$ cat src/rtl/palette_write_arbiter_if.sv
// Requester/palette-RAM bundle for palette_write_arbiter: request side
// (req/req_idx/req_rgb/gnt), blanking input, palette write port and busy flag.
interface palette_write_arbiter_if #(
  parameter int N_REQ   = 4,
  parameter int IDX_W   = 8,
  parameter int COLOR_W = 24
);
  logic [N_REQ-1:0]         req;
  logic [N_REQ*IDX_W-1:0]   req_idx;
  logic [N_REQ*COLOR_W-1:0] req_rgb;
  logic                     blank;
  logic [N_REQ-1:0]         gnt;
  logic                     pal_we;
  logic [IDX_W-1:0]         pal_addr;
  logic [COLOR_W-1:0]       pal_wdata;
  logic                     busy;

  modport master (
    output req, req_idx, req_rgb, blank,
    input  gnt, pal_we, pal_addr, pal_wdata, busy
  );

  modport slave (
    input  req, req_idx, req_rgb, blank,
    output gnt, pal_we, pal_addr, pal_wdata, busy
  );
endinterface

$ cat src/rtl/palette_write_arbiter.sv
// Round-robin arbiter sharing the palette RAM write port; writes are held until blanking.
// Optional macro PALWR_PROTECT_ZERO_EN: index 0 is never written but still granted.
module palette_write_arbiter #(
  parameter int N_REQ   = 4,
  parameter int IDX_W   = 8,
  parameter int COLOR_W = 24
) (
  input  logic                    i_clk,
  input  logic                    i_rst_n,
  palette_write_arbiter_if.slave  io_bus
);

  localparam int PTR_W = (N_REQ > 1) ? $clog2(N_REQ) : 1;

  typedef enum logic [1:0] {
    S_IDLE     = 2'd0,
    S_WAIT_BLK = 2'd1,
    S_WRITE    = 2'd2,
    S_ACK      = 2'd3
  } state_t;

  state_t             r_state;
  logic [PTR_W-1:0]   r_rr_ptr;
  logic [PTR_W-1:0]   r_win;
  logic [IDX_W-1:0]   r_idx;
  logic [COLOR_W-1:0] r_rgb;
  logic [N_REQ-1:0]   r_gnt;
  logic               r_pal_we;
  logic [IDX_W-1:0]   r_pal_addr;
  logic [COLOR_W-1:0] r_pal_wdata;
  logic               r_busy;

  logic               w_found;
  logic [PTR_W-1:0]   w_win;
  logic [PTR_W:0]     w_cand;
  logic [IDX_W-1:0]   w_sel_idx;
  logic [COLOR_W-1:0] w_sel_rgb;
  logic [PTR_W-1:0]   w_rr_next;
  logic [N_REQ-1:0]   w_gnt_onehot;
  logic               w_we_ok;

  // Search from r_rr_ptr upward, wrapping modulo N_REQ; first set req bit wins.
  always_comb begin
    w_found = 1'b0;
    w_win   = '0;
    w_cand  = '0;
    for (int i = 0; i < N_REQ; i++) begin
      w_cand = {1'b0, r_rr_ptr} + (PTR_W+1)'(i);
      if (w_cand >= (PTR_W+1)'(N_REQ)) begin
        w_cand = w_cand - (PTR_W+1)'(N_REQ);
      end else begin
        w_cand = w_cand;
      end
      if (!w_found && io_bus.req[w_cand[PTR_W-1:0]]) begin
        w_found = 1'b1;
        w_win   = w_cand[PTR_W-1:0];
      end else begin
        w_found = w_found;
      end
    end
  end

  // Winner's index/colour slices and the post-grant pointer.
  always_comb begin
    w_sel_idx    = io_bus.req_idx[w_win*IDX_W +: IDX_W];
    w_sel_rgb    = io_bus.req_rgb[w_win*COLOR_W +: COLOR_W];
    w_gnt_onehot = {{(N_REQ-1){1'b0}}, 1'b1} << r_win;
    if (r_win == PTR_W'(N_REQ-1)) begin
      w_rr_next = '0;
    end else begin
      w_rr_next = r_win + PTR_W'(1);
    end
  end

`ifdef PALWR_PROTECT_ZERO_EN
  assign w_we_ok = (r_idx != {IDX_W{1'b0}});
`else
  assign w_we_ok = 1'b1;
`endif

  // Transaction FSM; every output is a register updated on entry to its state.
  always_ff @(posedge i_clk or negedge i_rst_n) begin
    if (!i_rst_n) begin
      r_state     <= S_IDLE;
      r_rr_ptr    <= '0;
      r_win       <= '0;
      r_idx       <= '0;
      r_rgb       <= '0;
      r_gnt       <= '0;
      r_pal_we    <= 1'b0;
      r_pal_addr  <= '0;
      r_pal_wdata <= '0;
      r_busy      <= 1'b0;
    end else begin
      case (r_state)
        S_IDLE: begin
          r_gnt    <= '0;
          r_pal_we <= 1'b0;
          if (w_found) begin
            r_win   <= w_win;
            r_idx   <= w_sel_idx;
            r_rgb   <= w_sel_rgb;
            r_busy  <= 1'b1;
            r_state <= S_WAIT_BLK;
          end else begin
            r_busy  <= 1'b0;
            r_state <= S_IDLE;
          end
        end
        S_WAIT_BLK: begin
          r_gnt <= '0;
          // A withdrawn request is dropped silently and keeps its priority.
          if (!io_bus.req[r_win]) begin
            r_pal_we <= 1'b0;
            r_busy   <= 1'b0;
            r_state  <= S_IDLE;
          end else if (io_bus.blank) begin
            r_pal_we    <= w_we_ok;
            r_pal_addr  <= r_idx;
            r_pal_wdata <= r_rgb;
            r_state     <= S_WRITE;
          end else begin
            r_pal_we <= 1'b0;
            r_state  <= S_WAIT_BLK;
          end
        end
        S_WRITE: begin
          r_pal_we <= 1'b0;
          r_gnt    <= w_gnt_onehot;
          r_state  <= S_ACK;
        end
        S_ACK: begin
          r_gnt    <= '0;
          r_pal_we <= 1'b0;
          r_rr_ptr <= w_rr_next;
          r_busy   <= 1'b0;
          r_state  <= S_IDLE;
        end
        default: begin
          r_gnt    <= '0;
          r_pal_we <= 1'b0;
          r_busy   <= 1'b0;
          r_state  <= S_IDLE;
        end
      endcase
    end
  end

  assign io_bus.gnt       = r_gnt;
  assign io_bus.pal_we    = r_pal_we;
  assign io_bus.pal_addr  = r_pal_addr;
  assign io_bus.pal_wdata = r_pal_wdata;
  assign io_bus.busy      = r_busy;

endmodule
$ cat src/flat_wrapper.sv
// flat-port wrapper written by rule: the top's interface ports become plain ports
module palette_write_arbiter_flat 
#(
  parameter int N_REQ   = 4,
  parameter int IDX_W   = 8,
  parameter int COLOR_W = 24
)
  (i_clk, i_rst_n, io_bus_req, io_bus_req_idx, io_bus_req_rgb, io_bus_blank, io_bus_gnt, io_bus_pal_we, io_bus_pal_addr, io_bus_pal_wdata, io_bus_busy);
  palette_write_arbiter_if #(.N_REQ(N_REQ), .IDX_W(IDX_W), .COLOR_W(COLOR_W)) io_bus_i ();
  input  logic i_clk;
  input  logic i_rst_n;
  input wire logic [$bits(io_bus_i.req)-1:0] io_bus_req;
  input wire logic [$bits(io_bus_i.req_idx)-1:0] io_bus_req_idx;
  input wire logic [$bits(io_bus_i.req_rgb)-1:0] io_bus_req_rgb;
  input wire logic [$bits(io_bus_i.blank)-1:0] io_bus_blank;
  output wire logic [$bits(io_bus_i.gnt)-1:0] io_bus_gnt;
  output wire logic [$bits(io_bus_i.pal_we)-1:0] io_bus_pal_we;
  output wire logic [$bits(io_bus_i.pal_addr)-1:0] io_bus_pal_addr;
  output wire logic [$bits(io_bus_i.pal_wdata)-1:0] io_bus_pal_wdata;
  output wire logic [$bits(io_bus_i.busy)-1:0] io_bus_busy;
  assign io_bus_i.req = io_bus_req;
  assign io_bus_i.req_idx = io_bus_req_idx;
  assign io_bus_i.req_rgb = io_bus_req_rgb;
  assign io_bus_i.blank = io_bus_blank;
  assign io_bus_gnt = io_bus_i.gnt;
  assign io_bus_pal_we = io_bus_i.pal_we;
  assign io_bus_pal_addr = io_bus_i.pal_addr;
  assign io_bus_pal_wdata = io_bus_i.pal_wdata;
  assign io_bus_busy = io_bus_i.busy;
  palette_write_arbiter #(.N_REQ(N_REQ), .IDX_W(IDX_W), .COLOR_W(COLOR_W)) u_core (.i_clk(i_clk), .i_rst_n(i_rst_n), .io_bus(io_bus_i));
endmodule
$ cat config.mk
export PLATFORM = asap7
export DESIGN_NAME = palette_write_arbiter_flat
export DESIGN_NICKNAME = d
export VERILOG_FILES = /design/src/rtl/palette_write_arbiter_if.sv /design/src/rtl/palette_write_arbiter.sv /design/src/flat_wrapper.sv
export SDC_FILE = /design/constraint.sdc
export NUM_CORES = 1
export LEC_CHECK = 0
export BUFFER_PORTS_ARGS = -buffer_cell BUFx4_ASAP7_75t_R
export CORE_ASPECT_RATIO = 0.9
export CORE_UTILIZATION = 56
export CORNER = BC
export DETAILED_ROUTE_END_ITERATION = 6
export PLACE_DENSITY = 0.87
export SETUP_SLACK_MARGIN = 50.0
export SYNTH_ARGS = -nofsm -noshare
export SYNTH_HDL_FRONTEND = slang
export SYNTH_SLANG_ARGS = --single-unit
$ cat constraint.sdc
# times in ps, capacitances in fF
create_clock -name i_clk -period 410 [get_ports i_clk]
set_clock_uncertainty 5 [all_clocks]
set_input_delay 82 -clock i_clk [delete_from_list [all_inputs] [get_ports i_clk]]
set_output_delay 82 -clock i_clk [all_outputs]
set_load 1 [all_outputs]
# [Word level (Yosys, flattened, before mapping)]
# Cells that the tools add are included.
[totals] ff_bits=76 word_cells=83 out_inout_bits=38 in_bits=135
[classes] muxes=34 mul=1 n_addsub=8 n_lt_le_gt_ge=9 reduce_logical=13 n_eq_ne=5 shifts=3
[op_table] op="$shiftx 96x8->24" n=1
[op_table] op="$shiftx 32x6->8" n=1
[op_table] op="$mux 2" n=11
[op_table] op="$lt 2x3->1 const B" n=5
[op_table] op="$mux 1" n=14
[op_table] op="$bmux 1 s2" n=5
[op_table] op="$ge 3x3->1 const B" n=3
[op_table] op="$pmux 2 s4" n=1
[op_table] op="$pmux 4 s2" n=1
[op_table] op="$sub 2x1->2 const B" n=4
[op_table] op="$add 2x2->3 const B" n=2
[op_table] op="$eq 2x2->1 const B" n=3
[op_table] op="$reduce_or 3->1" n=2
[op_table] op="$mul 2x2->4 const B" n=1
[op_table] op="$reduce_and 2->1" n=2
[op_table] op="$shl 1x2->4 const A" n=1
[op_table] op="$add 2x1->3 const B" n=1
[op_table] op="$ge 2x3->1 const B" n=1
[op_table] op="$logic_and 1x1->1" n=3
[op_table] op="$logic_not 1->1" n=3
[op_table] op="$pmux 1 s3" n=1
[op_table] op="$reduce_and 3->1" n=1
[op_table] op="$reduce_bool 3->1" n=1
[op_table] op="$add 2x1->2 const B" n=1
[op_table] op="4 further kinds" n=4

# [Logic depth before layout (Yosys ltp)]
# Gate-level depths: netlist of the first run.
[depth] word_depth=16 ltp_mapped=9 depth_no_buf=5

# [Least setup slack after synthesis of the first run]
# OpenSTA, ideal clock, no wires.
[synth_path] path_kind="in2reg" start="in io_bus_req[0]" end="reg u_core.r_pal_wdata[21], in the netlist u_core.io_bus.pal_wdata[21]" path_stages=8 n_path_buf=3 setup_ps=14.6 required_time_ps=390.4 arrival_ps=225.5 slack_ps=164.8 path_cell_list="BUFx6f NAND2x1 OA211x2 OR5x1 BUFx6f BUFx6f NAND2x1 OA21x2"
[synth_between] elab_chain_len=3
[synth_rtl] element="from (decl)" line="flat_wrapper.sv:12" rtl="input wire logic [$bits(io_bus_i.req)-1:0] io_bus_req;"
[synth_rtl] element="$bmux 1 s2" line="palette_write_arbiter.sv:113" rtl="if (!io_bus.req[r_win]) begin"
[synth_rtl] element="$mux 1 (not written as such)" line="palette_write_arbiter.sv:113"
[synth_rtl] element="$reduce_and 3->1 (no source line)"
[synth_rtl] element="to (signal assigned)" line="palette_write_arbiter.sv:120" rtl="r_pal_wdata <= r_rgb;"
[synth_rtl] element="to (decl)" line="palette_write_arbiter.sv:30" rtl="logic [COLOR_W-1:0] r_pal_wdata;"
# No other way between the ends. The select of a mux whose other input is x is not followed.
# A chain may end at the register's enable or synchronous reset.

# [Worst setup path after layout of the first run]
[layout_path] start="reg u_core.r_rr_ptr[0]" end="reg u_core.r_rgb[14]"
[layout_between] elab_chain_len=16 word_cells_on_any_way=40 cone_classes="add/sub: 7; mul: 1; order compare: 4; shift: 1; mux: 20; reduce/logical: 7"
[layout_rtl] element="from (decl)" line="palette_write_arbiter.sv:23" rtl="logic [PTR_W-1:0] r_rr_ptr;"
[layout_rtl] element="from (signal assigned)" line="palette_write_arbiter.sv:135" rtl="r_rr_ptr <= w_rr_next;"
[layout_rtl] element="parallel branches: the longest is 16 deep, another holds $add 2x1->3"
[layout_rtl] element="to (signal assigned)" line="palette_write_arbiter.sv:102" rtl="r_rgb <= w_sel_rgb;"
[layout_rtl] element="to (decl)" line="palette_write_arbiter.sv:26" rtl="logic [COLOR_W-1:0] r_rgb;"
# Several ways; the timed one is not identified. The select of a mux whose other input is x is not followed.

==> impl_metrics.ini, run 1 <==
[status]
status = finished clean

[power_and_ir_drop]
switching_share = 0.346
pwr-share-seq = 0.322
leakage_nw = 43.9
p_switching_w = 0.000604
peakVddDrop_mv = 5.23
power.internal_w = 0.00114
pwr-share-comb = 0.563
clkPwrFrac = 0.115
powerDensity_nw_per_um2 = 20000

[layout]
fin_cells = 768
fin_util = 0.770
syn_to_final_growth_pct = 33.0
nets = 824
drive_above_1_share = 0.490
diodes = 0

[setup_path]
criticalPathCategory = reg2reg
slowest_delay_ps = 76
path_cells = AOI221x1 > OAI21x1 > BUFx3 > AO21x1 > AO222x2
startpoint = u_core.r_rr_ptr[0]$_DFFE_PN0P_
start_kind = register
rr_startpoint = u_core.r_rr_ptr[0]$_DFFE_PN0P_
cp_num_buf_inv = 1
reg2reg_slack_ps = 122
cp_slowest_cell = AOI221x1
endpoint_kind = register
reg2reg_depth = 5
cp_num_cells = 5
cp_data_arrival_time_ps = 316
worst_ep_required_time_ps = 438
crit_fanout = 45
endpoint = u_core.r_rgb[14]$_DFFE_PN0P_
critPathTopFamily = compound AO/OA/AOI/OAI gates
timing.rr.end = u_core.r_rgb[14]$_DFFE_PN0P_

[sta]
worst_pin_slew_ps = 197
maxSlewHeadroom = 0.385
setup_viol = 0
rsz0062_at_grt = false
setup_slack_ps = 122
period_minus_slack_ps = 288
hold_viol_final = 0
slew_viol_final = 0
fin_crit_sh = 0.701
max_freq_mhz = 3480
setup-tns-final_ps = 0
holdWs_ps = 38.1

[cts]
cts_root_buffer = BUFx4
ctsHtreeMaxLevel = 3
clk_latency_ps = 47
cts_tree = done
clk_pin_slew_ps = 16
cts_sinks = 76
cts_hold_buf = 0
cts_inserted_buffers = 9
cts_setup_buffers = 0
cts_resized = 0
ctsLongestPathBuffers = 2

[synthesis]
synth.distinct_cells = 25
ys_seq_area_frac = 0.439
synth_seq_cells = 76
syn_avg_cell_area_um2 = 0.140
yosysTopAreaCellShare = 0.439
synthTopCellsByArea = DFFASRHQNx1, OA211x2, AO21x1, AO222x2, INVx1
postSynthCellCount = 470
yosysWarnings = 1
synth_area_um2 = 65.6
yosysTopAreaCell = DFFASRHQNx1

[route]
viasPerCell = 7.23
wl_per_cell_um = 2.08
drc_errors = 0
firstDrtPassIters = 4
drt_iter0_drc = 211
vias = 5555
ant_nets = 0
drt_wl_total_mm = 1.60

[floorplanning]
dieHeight_um = 12.3
dieArea_um2 = 164
core_um2 = 113
initial_core_util = 0.579
die_x_um = 13.4
num_io_pins = 173
fp-row-count = 37

[global_routing]
grt_pass1_wl_mm = 2.54
grt_usage = 0.122
grt_overflow = 0
grt_max_degree = 77
grt_pass1_vias = 5256

[flow_run]
cap_viol_max_count = 0

[placed_design]
placed_cells = 752
pre_cts_ws_ps = 86.4
gp_congestion = 0.562
hpwl_mm = 1.18
io_buffers = 172

[min_path]
min_path_type = in2async
-- cells in the mapped netlist (all sizes together) --
cell type  count
BUF           47
AOI21          3
TIEHI          1
OR5            1
AO21          66
AND2           2
AND3           5
OAI21          1
OR2            5
DFFASRHQN     76
AOI221         2
INV           80
OA222          4
OR4            2
NOR2           3
OR3            1
NAND2         40
AO222         29
XOR2           1
OA21          34
OA211         67
-- flip-flops by register name, summed over array words and instances, names as in the netlist --
name	flops
u_core.io_bus.busy	1
u_core.io_bus.pal_addr	8
u_core.r_idx	8
u_core.io_bus.gnt	4
u_core.r_rr_ptr	2
u_core.r_state	2
u_core.r_rgb	24
u_core.r_win	2
u_core.io_bus.pal_wdata	24
u_core.io_bus.pal_we	1
-- per-layer routing --
metal / track usage / vias up / routed length (µm)
M2: 0.272 / 2887 / 522
M1: - / 2036 / -
M7: 0 / - / 0
M4: 0.0563 / 105 / 239
M6: 0 / 0 / 0
M3: 0.225 / 527 / 727
M5: 0.0517 / 0 / 105
-- final cells by class --
| class | count | area (µm²) |
|---|---|---|
| Multi-Input combinational cell | 266 | 29.2 |
| Tie cell | 76 | 3.32 |
| Clock buffer | 16 | 1.90 |
| Timing Repair Buffer | 180 | 18.4 |
| Sequential cell | 76 | 28.8 |
| Fill cell | 617 | 26.1 |
| Tap cell | 74 | 2.16 |
| Inverter | 80 | 3.50 |
-- stage by stage --
stage	cell area [µm²]	total power (W)
2_1_floorplan	68.8	0.00135
3_3_place_gp	85.3	0.00153
3_5_place_dp	85.3	0.00154
4_1_cts	87.2	0.00174
5_1_grt	87.2	0.00180
6_report	87.2	0.00174
-- worst register-to-register path, stage delays in order, from the launching register on --
cell and delay [ps]:
DFFASRHQNx1 58, AOI221x1 77, OAI21x1 30, BUFx3 42
AO21x1 43, AO222x2 19
-- cells in the final DEF (no fill, tap or decap), drive strengths merged, types with 2 or more instances in the layout --
cell type,netlist,routed
BUF,47,196
INV,80,80
DFFASRHQN,76,76
TIEHI,1,76
OA211,67,67
AO21,66,66
NAND2,40,40
OA21,34,34
AO222,29,29
AND3,5,5
OR2,5,5
OA222,4,4
AOI21,3,3
NOR2,3,3
OR4,2,2
AND2,2,2
AOI221,2,2
-- worst min path at each step --
| stage | from | to | slack (ps) | cells past startpoint |
|---|---|---|---|---|
| after floorplan | u_core.io_bus.pal_wdata[14]$_DFFE_PN0P_ | u_core.io_bus.pal_wdata[14]$_DFFE_PN0P_ | 42 | 2 |
| after global placement | u_core.io_bus.pal_wdata[4]$_DFFE_PN0P_ | u_core.io_bus.pal_wdata[4]$_DFFE_PN0P_ | 43 | 2 |
| after detailed placement | u_core.io_bus.pal_wdata[22]$_DFFE_PN0P_ | u_core.io_bus.pal_wdata[22]$_DFFE_PN0P_ | 43 | 2 |
| after CTS | u_core.r_rgb[22]$_DFFE_PN0P_ | u_core.io_bus.pal_wdata[22]$_DFFE_PN0P_ | 43 | 2 |
| after global routing | i_rst_n | u_core.io_bus.pal_wdata[6]$_DFFE_PN0P_ | 40 | 1 |
| final | i_rst_n | u_core.io_bus.pal_wdata[6]$_DFFE_PN0P_ | 38 | 1 |
-- logic make-up (layout without fill, tap and decap cells) --
group,after synthesis,in the layout,share of synthesized area
AOI/OAI and AO/OA,206,206,0.362
xor gates and xnor gates,1,1,0.00245
buffers and inverters,127,276,0.115
DFF,76,76,0.439
other,1,76,0.000667
and+or+nand+nor,59,59,0.0805
-- power groups by stage --
stage | clock network [W] | logic, W | registers [W]
finish | 0.000200 | 0.000982 | 0.000561
global route | 0.000210 | 0.00102 | 0.000568
CTS | 0.000202 | 0.000979 | 0.000561
detailed placement | 0 | 0.000977 | 0.000568
global placement | 0 | 0.000963 | 0.000566
floorplan | 0 | 0.000795 | 0.000552
No activity file was read; power rests on OpenSTA's default activity.
==> run 2, diff against run 1 <==
- ABC_AREA: not set -> 1
- CORE_UTILIZATION: 56 -> 49
- PLACE_DENSITY: 0.87 -> 0.79
- clock period: 410 -> 243 ps (I/O delays scaled with it)
==> run 2 against run 1 <==
  * The run now ends with setup timing unresolved
  * Cell area rose by 34%
  * Core utilization fell by 3.9 points
  * Critical path depth rose by 7
  * Register-to-register slack got worse by 140 ps
  * Routed wire length rose by 27%
  * Power rose to 2.8 times the previous value
  * Count of clock-buffer cells in the layout fell by 2
  * First-iteration DRC count fell by 35%
  * Synthesized cell count rose by 43%
  * Largest power group unchanged
==> impl_metrics.ini, run 2 <==
[route]
drc_errors = 0
firstDrtPassIters = 6
drt_iter0_drc = 137
viasPerCell = 6.43
vias = 6818
drt_wl_total_mm = 2.03
wl_per_cell_um = 1.92
ant_nets = 0

[placed_design]
place_area_um2 = 108
pre_cts_ws_ps = -16.0
io_buffers = 172
gp_congestion = 0.587
hpwl_mm = 1.51
placed_cells = 1020

[cts]
cts_tree = done
cts_hold_buf = 0
cts_sinks = 76
cts_inserted_buffers = 9
clk_pin_slew_ps = 17
ctsHtreeMaxLevel = 3
cts_root_buffer = BUFx4
ctsLongestPathBuffers = 2
clk_latency_ps = 48

[synthesis]
yosysTopAreaCellShare = 0.356
synth.most_common_cell = INVx1
synth_seq_cells = 76
yosysWarnings = 1
ys_seq_area_frac = 0.356
synth-async-reset-ratio = 1.00
yosysTopAreaCell = DFFASRHQNx1
synth_commonest_cells = INVx1, NOR2x1, DFFASRHQNx1
synth.distinct_cells = 25
synth_ff_type = DFFASRHQNx1
synth_area_um2 = 81.0
postSynthCellCount = 670
synthTopCellsByArea = DFFASRHQNx1, AOI21x1, OAI21x1, NOR2x1, INVx1
syn_avg_cell_area_um2 = 0.121

[flow_run]
cap_viol_max_count = 0

[layout]
syn_to_final_growth_pct = 44.7
diodes = 0
layout_common_cells = BUFx4, INVx1, DFFASRHQNx1, TIEHIx1, AOI21x1
final_area_um2 = 117
fin_cells = 1060
multi_input_area_um2 = 44.2
fillers = 842
nets = 1102
seq_area_um2 = 28.8
drive_above_1_share = 0.337
final_common_cell = BUFx4

[setup_path]
critPathTopFamily = simple AND/OR/NAND/NOR gates
cp_num_buf_inv = 3
endpoint_kind = register
worst_ep_required_time_ps = 272
cp_data_arrival_time_ps = 292
crit_fanout = 14
slowest_delay_ps = 57
criticalPathCategory = reg2reg
path_cells = INVx2 > BUFx6f > NOR2x2 > OAI22x1 > NAND2x1 > NOR2x1 > NAND2x2 > NAND2x1 > BUFx6f > NOR2x1 > OAI21x1 > NAND3x1
cp_slowest_cell = DFFASRHQNx1
start_kind = register

[global_routing]
grt_overflow = 0
grt_usage = 0.114
grt_pass1_wl_mm = 3.18
grt_max_degree = 73
grt_pass1_vias = 6431

[sta]
setup_viol = 34
worst_pin_slew_ps = 149
rsz0062_at_grt = true
maxSlewHeadroom = 0.533
max_freq_mhz = 3800
slew_viol_final = 0
period_minus_slack_ps = 263
setup_slack_ps = -20.1
fin_crit_sh = 1.08
hold_viol_final = 0

[floorplanning]
initial_core_util = 0.505
core_um2 = 160
dieHeight_um = 14.2
fp-row-count = 44
num_io_pins = 173
dieArea_um2 = 221
die_x_um = 15.6

[min_path]
min_path_type = in2async

[power_and_ir_drop]
leakage_nw = 67.7
powerDensity_nw_per_um2 = 41100
peakVddDrop_mv = 13.6

[status]
status = complete, but fails checks
violations = setup timing
[run 2: final timing paths]
path,from,to,slack [ps],depth (start not counted)
setup / recovery,u_core.r_rr_ptr[0]$_DFFE_PN0P_,u_core.r_idx[6]$_DFFE_PN0P_,-20,12
hold / removal,i_rst_n,u_core.io_bus.pal_wdata[0]$_DFFE_PN0P_,13,1
setup reg to reg,u_core.r_rr_ptr[0]$_DFFE_PN0P_,u_core.r_idx[6]$_DFFE_PN0P_,-20,12
hold reg to reg,u_core.io_bus.pal_addr[5]$_DFFE_PN0P_,u_core.io_bus.pal_addr[5]$_DFFE_PN0P_,41,2
max in group asynchronous,i_rst_n,u_core.r_idx[2]$_DFFE_PN0P_,145,2
min in group i_clk,io_bus_blank,u_core.r_state[1]$_DFF_PN0_,15,2
[run 2: metrics by stage]
| stage | total power [W] | hold WS [ps] | TNS, ps | utilization |
|---|---|---|---|---|
| 5_1_grt | 0.00498 | 11.9 | -895 | 0.731 |
| 6_report | 0.00481 | 12.8 | -585 | 0.731 |
| 3_5_place_dp | 0.00406 | 41.6 | -439 | 0.674 |
| 2_1_floorplan | 0.00341 | 26.7 | -574 | - |
| 4_1_cts | 0.00472 | 13.0 | -431 | 0.723 |
| 3_3_place_gp | 0.00403 | 41.4 | -360 | 0.674 |
[run 2: area by class of cell]
| cell class | instances | share of cell area |
|---|---|---|
| Multi-Input combinational cell | 402 | 0.377 |
| Timing Repair Buffer | 257 | 0.256 |
| Sequential cell | 76 | 0.246 |
| Inverter | 145 | 0.0545 |
| Tie cell | 76 | 0.0284 |
| Tap cell | 88 | 0.0219 |
| Clock buffer | 14 | 0.0150 |
| Clock inverter | 2 | 0.00137 |
[run 2: report_power, final]
part           internal, W  leakage [nW]  total, W  switching (W)
clock             0.000186          1.57  0.000356       0.000169
combinational      0.00165          57.6   0.00354        0.00189
sequential        0.000755          8.51  0.000916       0.000161
[run 2: logic make-up (layout without fill, tap and decap cells)]
kind of cell	count (synthesis)	count (layout)	share of synthesized area
buffers and inverters	191	418	0.126
flip-flops	76	76	0.356
AND/OR/NAND/NOR	184	184	0.227
AO/OA/AOI/OAI	216	216	0.286
other	1	76	0.000540
XOR/XNOR	2	2	0.00414
[run 2: routing by layer]
metal	part of all wire	GRT usage	routed length, µm
M2	0.36	0.261	736
M3	0.45	0.215	920
M7	0	0	0
M4	0.14	0.0518	288
M6	0	0	0
M5	0.042	0.0291	86
[run 2: timing repair]
action                     4_1_cts  5_1_grt
resized for setup               72       18
setup endpoints to repair       69       69
pin swaps                       20        7
setup buffers                   13        3
cloned                           6        2
[run 2: worst reg2reg max path, delay by kind of cell (launching register included)]
kind / cells / stage delay, ps
AND/OR/NAND/NOR: 7 / 100
flip-flops: 1 / 57
buffers and inverters: 3 / 65
AO/OA/AOI/OAI: 2 / 22
==> run 3, diff against run 2 <==
- SETUP_SLACK_MARGIN: 50.0 -> 40.0
==> run 3 against run 2 <==
  * The run still ends with setup timing unresolved
  * Final cell count down 0.47%
  * Core utilization down 0.70 points
  * Die area unchanged
  * Count of clock-buffer cells in the layout down 2
  * Cell area down 0.96%
  * Combinational power about the same
  * Critical path type unchanged
  * Largest cell class unchanged
  * Largest power group unchanged
==> impl_metrics.ini, run 3 (synthesis results as in run 2) <==
[floorplanning]
dieHeight_um = 14.2
die_x_um = 15.6
core_um2 = 160
dieArea_um2 = 221
initial_core_util = 0.505
fp-row-count = 44
num_io_pins = 173

[setup_path]
cp_data_arrival_time_ps = 289
rr_startpoint = u_core.r_rr_ptr[0]$_DFFE_PN0P_
timing.rr.end = u_core.r_idx[1]$_DFFE_PN0P_
crit_fanout = 13
start_kind = register
startpoint = u_core.r_rr_ptr[0]$_DFFE_PN0P_
worst_ep_required_time_ps = 271
endpoint_kind = register
reg2reg_slack_ps = -18
criticalPathCategory = reg2reg
reg2reg_depth = 11

[route]
firstDrtPassIters = 4
drt_wl_total_mm = 1.96
drc_errors = 0
ant_nets = 0
wl_per_cell_um = 1.86
drt_iter0_drc = 155
viasPerCell = 6.39
vias = 6738

[cts]
cts_sinks = 76
clk_pin_slew_ps = 18
cts_root_buffer = BUFx4
cts_tree = done
ctsLongestPathBuffers = 2
clk_latency_ps = 47
cts_inserted_buffers = 9
ctsHtreeMaxLevel = 3

[placed_design]
place_area_um2 = 108
gp_congestion = 0.563
hpwl_mm = 1.49
pre_cts_ws_ps = -12.0
placed_cells = 1014
io_buffers = 172

[global_routing]
grt_usage = 0.111
grt_max_degree = 77
grt_pass1_vias = 6275
grt_overflow = 0
grt_pass1_wl_mm = 3.10

[sta]
maxSlewHeadroom = 0.474
fin_crit_sh = 1.07
setup_slack_ps = -18.0
slew_viol_final = 0
rsz0062_at_grt = true
setup_viol = 32
max_freq_mhz = 3830
hold_viol_final = 0
holdWs_ps = 14.6
period_minus_slack_ps = 261
worst_pin_slew_ps = 168

[layout]
final_area_um2 = 116
syn_to_final_growth_pct = 43.3
nets = 1098
drive_above_1_share = 0.333
fin_cells = 1055
layout_common_cells = BUFx4, INVx1, DFFASRHQNx1, TIEHIx1, AOI21x1
diodes = 0
final_common_cell = BUFx4

[status]
status = complete, but fails checks
violations = setup timing

[power_and_ir_drop]
powerDensity_nw_per_um2 = 41100
leakage_nw = 66.1
power_w = 0.00477
peakVddDrop_mv = 12.0

[flow_run]
cap_viol_max_count = 0

[min_path]
min_path_type = in2async
## run 3: cell types whose count changed in the layout (fill, tap and decap cells not counted), moves of 2 or more
cell / before / now
BUFx4f: 4 / 2
BUFx3: 32 / 30
BUFx6f: 31 / 33
BUFx12: 3 / 0
BUFx12f: 17 / 15
BUFx8: 0 / 2
## run 3: final cells by class
cell class                      instances  area [µm²]
Fill cell                             864        44.3
Multi-Input combinational cell        402        44.1
Timing Repair Buffer                  253        29.3
Sequential cell                        76        28.8
Inverter                              145        6.39
Tie cell                               76        3.32
Tap cell                               88        2.57
Clock buffer                           12        1.34
Clock inverter                          3       0.248
## run 3: repair_timing
| item | 4_1_cts | 5_1_grt |
|---|---|---|
| hold buffers | 0 | 0 |
| setup buffers | 10 | 4 |
| gates resized for setup | 71 | 12 |
| setup endpoints to repair | 67 | 68 |
| gates cloned | 10 | 2 |
| pin swaps | 18 | 8 |
## run 3: power breakdown
group / total, W / switching (W) / internal [W]
clock network: 0.000305 / 0.000167 / 0.000138
registers: 0.000915 / 0.000160 / 0.000755
logic: 0.00355 / 0.00189 / 0.00166
## run 3: how the worst max path moves through the flow
stage,end,depth (start not counted)
2_1_floorplan,u_core.r_rgb[12]$_DFFE_PN0P_,12
5_1_grt,u_core.r_rgb[17]$_DFFE_PN0P_,11
6_report,u_core.r_idx[1]$_DFFE_PN0P_,11
3_5_place_dp,u_core.r_rgb[9]$_DFFE_PN0P_,11
4_1_cts,u_core.r_rgb[17]$_DFFE_PN0P_,11
3_3_place_gp,u_core.r_rgb[3]$_DFFE_PN0P_,11
## run 3: per-stage QoR
stage | utilization | TNS (ps)
after floorplan | - | -573
after global placement | 0.671 | -205
after detailed placement | 0.671 | -306
after CTS | 0.717 | -427
after global routing | 0.724 | -763
final | 0.724 | -473
## run 3: worst max-delay path, stage by stage, from the launching register on
cell and delay (ps):
DFFASRHQNx1 53, BUFx6f 22, XNOR2x2 27, NOR2x2 12, NOR2x1 10, NOR2x1 15
NAND2x2 18, BUFx6f 19, BUFx6f 18, AND3x1 21, OAI21x1 10, NAND3x1 10
## run 3: routing by layer
metal / part of all wire / GRT usage / wire length, µm
M2: 0.37 / 0.265 / 726
M3: 0.44 / 0.196 / 856
M4: 0.12 / 0.0352 / 238
M5: 0.072 / 0.0515 / 142
M6: 0 / 0 / 0
M7: 0 / 0 / 0
